==> src/rtl/huffman_seq_ctrl.sv <==
// Sequencer for the canonical Huffman table build: frequency count, length
// generation/limiting, then canonical code assignment, each under a watchdog.
module huffman_seq_ctrl #(
  parameter int TIMEOUT_W = 16,
  parameter int TIMEOUT   = 1000,
  parameter int RUN_W     = 24
) (
  input  logic             clk,
  input  logic             rst,
  input  logic             start,
  input  logic             abort,
  input  logic             freq_done,
  input  logic             len_done,
  input  logic             code_done,
  output logic             freq_start,
  output logic             len_start,
  output logic             code_start,
  output logic             busy,
  output logic             done,
  output logic             table_valid,
  output logic             error,
  output logic [1:0]       err_stage,
  output logic [RUN_W-1:0] run_cycles
);

  typedef enum logic [3:0] {
    S_IDLE, S_FREQ_GO, S_FREQ_WAIT, S_LEN_GO, S_LEN_WAIT,
    S_CODE_GO, S_CODE_WAIT, S_DONE, S_ERR
  } state_t;

  localparam logic [TIMEOUT_W-1:0] WD_LAST = TIMEOUT_W'(TIMEOUT - 1);
  localparam logic [RUN_W-1:0]     RUN_MAX = '1;

  state_t               state_q, state_d;
  logic [TIMEOUT_W-1:0] wdog_q, wdog_d;
  logic [RUN_W-1:0]     run_q, run_d;
  logic                 tv_q, tv_d;
  logic [1:0]           es_q, es_d;

  // Per-state decode: which done input is live and where a WAIT/GO leads.
  logic                 in_go, in_wait, stage_done;
  logic [1:0]           stage_code;
  state_t               wait_nxt, go_nxt;

  always_comb begin
    in_go      = 1'b0;
    in_wait    = 1'b0;
    stage_done = 1'b0;
    stage_code = 2'd0;
    wait_nxt   = S_IDLE;
    go_nxt     = S_IDLE;
    case (state_q)
      S_FREQ_GO:   begin in_go = 1'b1; go_nxt = S_FREQ_WAIT; end
      S_LEN_GO:    begin in_go = 1'b1; go_nxt = S_LEN_WAIT;  end
      S_CODE_GO:   begin in_go = 1'b1; go_nxt = S_CODE_WAIT; end
      S_FREQ_WAIT: begin
        in_wait = 1'b1; stage_done = freq_done; stage_code = 2'd1; wait_nxt = S_LEN_GO;
      end
      S_LEN_WAIT:  begin
        in_wait = 1'b1; stage_done = len_done;  stage_code = 2'd2; wait_nxt = S_CODE_GO;
      end
      S_CODE_WAIT: begin
        in_wait = 1'b1; stage_done = code_done; stage_code = 2'd3; wait_nxt = S_DONE;
      end
      default: ;
    endcase
  end

  always_comb begin
    state_d = state_q;
    wdog_d  = wdog_q;
    run_d   = run_q;
    tv_d    = tv_q;
    es_d    = es_q;
    if (abort) begin
      // Cancel leaves err_stage and run_cycles frozen for inspection.
      state_d = S_IDLE;
      tv_d    = 1'b0;
    end else if (in_go || in_wait) begin
      if (run_q != RUN_MAX) run_d = run_q + 1'b1;
      if (in_go) begin
        state_d = go_nxt;
        wdog_d  = '0;
      end else if (stage_done) begin
        state_d = wait_nxt;
        if (wait_nxt == S_DONE) tv_d = 1'b1;
      end else if (wdog_q == WD_LAST) begin
        state_d = S_ERR;
        es_d    = stage_code;
      end else begin
        wdog_d = wdog_q + 1'b1;
      end
    end else if (start) begin
      state_d = S_FREQ_GO;
      tv_d    = 1'b0;
      es_d    = 2'd0;
      run_d   = '0;
    end else if (state_q == S_DONE) begin
      state_d = S_IDLE;
    end
  end

  always_ff @(posedge clk or posedge rst) begin
    if (rst) begin
      state_q <= S_IDLE;
      wdog_q  <= '0;
      run_q   <= '0;
      tv_q    <= 1'b0;
      es_q    <= 2'd0;
    end else begin
      state_q <= state_d;
      wdog_q  <= wdog_d;
      run_q   <= run_d;
      tv_q    <= tv_d;
      es_q    <= es_d;
    end
  end

  assign freq_start  = (state_q == S_FREQ_GO);
  assign len_start   = (state_q == S_LEN_GO);
  assign code_start  = (state_q == S_CODE_GO);
  assign busy        = in_go || in_wait;
  assign done        = (state_q == S_DONE);
  assign error       = (state_q == S_ERR);
  assign table_valid = tv_q;
  assign err_stage   = es_q;
  assign run_cycles  = run_q;

endmodule

==> config.mk <==
export PLATFORM = asap7
export DESIGN_NAME = huffman_seq_ctrl
export DESIGN_NICKNAME = d
export VERILOG_FILES = /design/src/rtl/huffman_seq_ctrl.sv
export SDC_FILE = /design/constraint.sdc
export NUM_CORES = 1
export LEC_CHECK = 0
export BUFFER_PORTS_ARGS = -buffer_cell BUFx4_ASAP7_75t_R
export CORE_MARGIN = 0.75
export CORE_UTILIZATION = 48
export CORNER = WC
export CTS_CLUSTER_DIAMETER = 20
export CTS_CLUSTER_SIZE = 28
export DETAILED_ROUTE_END_ITERATION = 6
export GPL_ROUTABILITY_DRIVEN = 0
export PLACE_DENSITY = 0.7
export SYNTH_ARGS = -nofsm -noshare
export SYNTH_HDL_FRONTEND = slang
export SYNTH_SLANG_ARGS = --single-unit
==> constraint.sdc <==
# times in ps, capacitances in fF
create_clock -name clk -period 1090 [get_ports clk]
set_clock_uncertainty 5 [all_clocks]
set_input_delay 54.5 -clock clk [delete_from_list [all_inputs] [get_ports clk]]
set_output_delay 54.5 -clock clk [all_outputs]
set_load 2 [all_outputs]
==> impl_metrics.csv, run 1 <==
group,metric,value,unit
cts,numCtsBuffers,5,
global_route,grt_pass1_wl,1329,um
drt,wl_m4,66,um
yosys,ys_warn_count,1,
critical_path,worst-path-stages,4,
critical_path,crit_type,"reg -> out",
yosys,async_reset_ff_share,100.0,%
run_status,status,"complete, no violations",
cts,clk_pin_slew_worst_paths,57,ps
drt,via_per_inst,6.958,
floorplanning,placeableCoreArea,85.26,um2
global_route,grt_max_degree,33,
timing,hold_ws,13.07,ps
floorplanning,start_util,48.96,%
pwr,power.density,2884,nW/um2
timing,worst_pin_slew,218.0,ps
floorplanning,io_pins,40,
job,cap_violations,0,
layout,areaGrowthSynthToFinish,17.01,%
drt,wl_m2,286,um
timing,setup_viol,0,
layout,instances_no_fill,451,
yosys,ys_ff_latch,47,
min_path,hp-class,"in -> reg",
layout,drive_gt1_share,24.54,%
timing,tns,0,ps
drt,drcViolationCount,0,
floorplanning,die_w,10.83,um
yosys,yosysTopAreaCell,"DFFASRHQNx1",
pwr,total_power,0.1409,mW
placement,dp_slack,510.1,ps
layout,final_core_util,57.28,%
layout,nets,391,
placement,placed_cells,443,
layout,stdcell_area,48.84,um2
floorplanning,die_y,10.83,um
timing,slew_viol_final,0,
critical_path,cpPeakStageDelay,157,ps
placement,portBuffers,39,
pwr,vdd_drop_max,0.0007083,V
critical_path,crit_chain,"AND3x2, OR3x1, INVx1, BUFx4",
cts,cts_buffer_depth,2,
timing,fin_crit,614.0,ps
floorplanning,die_area,117.2,um2
drt,totalWireLength,799,um
critical_path,crit_path_max_fanout,12,
cts,cts_tree,"built",
drt,wire_per_inst,1.772,um
global_route,first_global_vias,2912,
layout,diodes,0,
yosys,synth_common_cells,"47 x DFFASRHQNx1, 43 x INVx1, 23 x AO21x1, 23 x OR3x1, 19 x OAI21x1",
yosys,synth_top_area_share,42.68,%
drt,dr_total_vias,3138,
critical_path,cp_top_family,"buffers and inverters",
cts,post-cts-setup-buffers,0,
cts,h-tree-depth,2,
drt,dr.first_iter.drc_count,94,
min_path,min_path_cells,3,
placement,dpl_cell_area,48.26,um2
timing,rsz0062_at_grt,"no",
yosys,synth_ff_type,"DFFASRHQNx1",
yosys,postSynthAreaPerCell,0.1369,um2
yosys,synth_most_common_cell,"DFFASRHQNx1",
yosys,ys_seq_area_share,42.68,%
yosys,synth_area,41.74,um2
cts,clkSinkCount,47,
placement,place_hpwl,590.3,um
yosys,synth_cell_type_count,35,
critical_path,critical_path.startpoint_type,"register",
timing,maxSlewHeadroom,31.89,%
drt,drtAntennaViolNets,0,
timing,layout_setup_ws,476.0,ps
critical_path,crit_arrival,554,ps
critical_path,critPathSlowestCell,"DFFASRHQNx1",
timing,max_freq,1629,MHz
global_route,grtUsageTotal,8.902,%
critical_path,end_kind,"primary output",
timing,hold_violations,0,
cts,clk-insertion-delay-late,83,ps
yosys,ys_top_cells_by_area,"DFFASRHQNx1 43%, OAI21x1 5.3%, AO21x1 4.8%, OR3x1 4.8%, INVx1 4.5%",
floorplanning,row_count,34,
global_route,globalRouteOverflowTotal,0,
drt,firstDrtPassIters,4,
critical_path,r2r_cells,6,
yosys,synthCells,305,
drt,wl_m3,423,um
critical_path,required,1031,ps
timing,fin_crit_sh,56.33,%
cts,cts_root_buffer,"BUFx2",
pwr,power_leakage,548.8,nW
critical_path,worst-path-buf-inv,2,
what timing repair did:
item	in CTS	in global routing
hold buffers	2	0
resized for setup	0	0
endpoints found under the hold margin	16	0
setup endpoints to repair	0	0
cells by family (layout without fill, tap and decap cells):
| family | after synthesis | count (layout) | share of synthesized area [%] |
|---|---|---|---|
| compound gates | 76 | 76 | 20.26 |
| xor+xnor | 4 | 4 | 1.537 |
| buf+inv | 59 | 91 | 8.208 |
| flops | 47 | 47 | 42.68 |
| other cells | 1 | 47 | 0.1048 |
| simple gates | 118 | 118 | 27.21 |
worst paths after layout:
| check | from | endpoint | slack, ps |
|---|---|---|---|
| setup / recovery | state_q[2]$_DFFE_PP0P_ | busy | 476 |
| hold / removal | start | table_valid$_DFFE_PP0P_ | 13 |
| setup reg to reg | state_q[2]$_DFFE_PP0P_ | run_cycles[3]$_DFFE_PP0P_ | 500 |
| hold reg to reg | run_cycles[7]$_DFFE_PP0P_ | run_cycles[7]$_DFFE_PP0P_ | 83 |
| max in group asynchronous | rst | wdog_q[2]$_DFFE_PP0P_ | 884 |
| min in group asynchronous | rst | run_cycles[18]$_DFFE_PP0P_ | 15 |
layout make-up:
| type | count | area (um2) |
|---|---|---|
| clock buffers | 6 | 0.4374 |
| inverters | 43 | 1.895 |
| fillers | 488 | 36.42 |
| tie cells | 47 | 2.056 |
| well taps | 68 | 1.983 |
| flip-flops and latches | 47 | 17.82 |
| multi-input cells | 198 | 20.46 |
| repair buffers | 42 | 4.199 |
layout by cell type, fill, tap and decap left out, types with 9 or more instances in the layout:
cell         synthesis  final
AO21x1              23     23
BUFx4                0     39
BUFx2               10      9
TIEHIx1              1     47
OR3x1               23     23
NOR2x1              14     14
OR4x1               18     18
OAI21x1             19     19
DFFASRHQNx1         47     47
AND3x1              14     14
INVx1               43     42
AND2x2              11     11
worst min-delay path: stages:
cell and delay, ps:
BUFx4 30, AO221x1 38, INVx1 10
registers in the layout, indices dropped and copies added, names as in the netlist:
| register | cells |
|---|---|
| run_cycles | 24 |
| state_q | 4 |
| err_stage | 2 |
| wdog_q | 16 |
| table_valid | 1 |
power by group:
group,switching (mW),internal (mW),total [mW],leakage [nW]
clock,0.0118,0.00440,0.0162,5.66
sequential,0.0127,0.0414,0.0541,89.9
combinational,0.0370,0.0331,0.0706,453
total,0.0614,0.0789,0.141,549
routing by layer:
metal	vias to the layer above	global-route usage (%)	part of all wire (%)
M1	1176	-	-
M5	0	2.212	2.8
M6	0	0	0
M3	178	18.83	53
M7	-	0	0
M4	33	2.270	8.3
M2	1751	19.92	36
Power figures use the tool's default switching activity.
==> run 2, diff against run 1 <==
clock period = 610 ps   (was 1090 ps; I/O delays follow)
==> run 2 against run 1 <==
Routed wire length is 1.9% lower; global-route usage shrank 0.29 points; first-iteration DRC count rose by 26%; largest power group unchanged; via count is 1.2% lower; critical path depth increased by 1.
==> impl_metrics.csv, run 2 (synthesized netlist as in run 1, its figures left out) <==
group,metric,value,unit
drt,drtAntennaViolNets,0,
floorplanning,die_w,10.83,um
cts,cts_resized,0,
critical_path,worst-path-stages,5,
global_route,grt_pass1_wl,1297,um
cts,cts_tree,"built",
pwr,total_power,0.2571,mW
global_route,use_m2,19.77,%
drt,totalWireLength,784,um
pwr,power_switching,0.1127,mW
pwr,power.share.combinational,50.2,%
floorplanning,placeableCoreArea,85.26,um2
timing,layout_setup_ws,43.95,ps
drt,drcViolationCount,0,
timing,worst_pin_slew,184.5,ps
timing,maxSlewHeadroom,42.34,%
drt,firstDrtPassIters,4,
pwr,p_int,0.1438,mW
placement,portBuffers,39,
global_route,grtUsageTotal,8.607,%
cts,cts_root_buffer,"BUFx2",
timing,hold_violations,0,
pwr,power_leakage,558.8,nW
timing,slew_viol_final,0,
run_status,status,"complete, no violations",
cts,clk_pin_slew_worst_paths,75,ps
global_route,grt_use_m4,2.057,%
pwr,vdd_drop_max,0.001366,V
global_route,grt_use_m3,18.06,%
pwr,pwr-share-clk,12.8,%
placement,dp_slack,60.15,ps
layout,multi_input_area,20.46,um2
critical_path,critPathSlowestCell,"DFFASRHQNx1",
floorplanning,die_area,117.2,um2
critical_path,crit_type,"reg -> out",
layout,fill_cells,483,
critical_path,crit_arrival,531,ps
layout,diodes,0,
global_route,first_global_vias,2814,
cts,cts_buffer_depth,2,
layout,drive_gt1_share,26.28,%
job,cap_violations,0,
timing,setup_viol,0,
drt,dr_total_vias,3100,
drt,via_per_inst,6.739,
layout,seqCellArea,17.82,um2
layout,largest_register_ffs,24,
pwr,swShare,43.84,%
critical_path,cpPeakStageDelay,155,ps
floorplanning,row_count,34,
floorplanning,io_pins,40,
timing,fin_crit_sh,92.80,%
pwr,power.density,5193,nW/um2
critical_path,crit_path_max_fanout,11,
global_route,grt_max_degree,29,
timing,fin_crit,566.1,ps
critical_path,end_kind,"primary output",
critical_path,critical_path.startpoint_type,"register",
floorplanning,die_y,10.83,um
placement,place_hpwl,586.1,um
cts,numCtsBuffers,5,
drt,wire_per_inst,1.704,um
timing,rsz0062_at_grt,"no",
timing,max_freq,1767,MHz
cts,clkSinkCount,47,
critical_path,cp_top_family,"flip-flops",
timing,tns,0,ps
cts,h-tree-depth,2,
global_route,globalRouteOverflowTotal,0,
critical_path,required,575,ps
layout,areaGrowthSynthToFinish,18.62,%
critical_path,worst-path-buf-inv,3,
drt,dr.first_iter.drc_count,118,
pwr,power_frac_seq,37.0,%
critical_path,crit_chain,"AND3x2, OR3x1, INVx1, BUFx2, BUFx4",
cts,clk-insertion-delay-late,89,ps
critical_path,r2r_cells,6,
global_route,grt.busiest_layer,"M2",
min_path,hp-class,"in -> async",
layout,final_cell_mix,"47 x DFFASRHQNx1, 47 x TIEHIx1, 42 x INVx1",
floorplanning,start_util,48.96,%
layout,nets,398,
==> run 2: area by class of cell <==
cell class	count	area share, %
sequential	47	35.98
tie	47	4.152
tap	68	4.005
timing repair buffer	49	9.511
clock inverter	3	0.4711
clock buffer	5	0.7362
inverter	43	3.828
multi-input combinational	198	41.31
==> run 2: final timing paths <==
path                                           start                          to  slack, ps
setup / recovery              state_q[1]$_DFFE_PP0P_                        busy         44
hold / removal                                   rst  run_cycles[18]$_DFFE_PP0P_          5
setup reg to reg              state_q[1]$_DFFE_PP0P_   run_cycles[1]$_DFFE_PP0P_         49
hold reg to reg            run_cycles[7]$_DFFE_PP0P_   run_cycles[7]$_DFFE_PP0P_         83
max in group asynchronous                        rst      state_q[3]$_DFFE_PP0P_        427
min in group clk                               abort     table_valid$_DFFE_PP0P_         10
==> run 2: what timing repair did <==
| action | CTS | global route |
|---|---|---|
| hold buffers | 4 | 1 |
| endpoints found under the hold margin | 30 | 1 |
| setup buffers | 0 | 0 |
==> run 2: stage by stage <==
stage                     util (%)  area [um2]  hold WS [ps]  std cells
after floorplan                  -       43.75         50.49        351
after global placement       56.94       48.55         70.00        447
after detailed placement     56.94       48.55         69.92        447
after CTS                    57.99       49.44         3.456        459
after global routing         58.07       49.51         4.519        460
final                        58.07       49.51         5.100        460
==> run 2: power by group through the flow <==
stage                     clock network, mW  logic, mW  registers [mW]
after floorplan                           0      0.113          0.0913
after global placement                    0      0.128          0.0959
after detailed placement                  0      0.129          0.0963
after CTS                            0.0336      0.129          0.0947
after global routing                 0.0360      0.136          0.0965
final                                0.0330      0.129          0.0950
==> run 2: worst register-to-register path, stage delays in order (launching register included) <==
cell	delay, ps
DFFASRHQNx1	155
AND3x2	60
OR3x1	80
OR4x2	100
NAND2x2	65
AO21x1	42
AO21x1	29
==> run 2: routing by layer <==
metal	wire, um	share of wire [%]
M7	0	0
M4	63	8.0
M2	290	37
M3	409	52
M6	0	0
M5	20	2.6
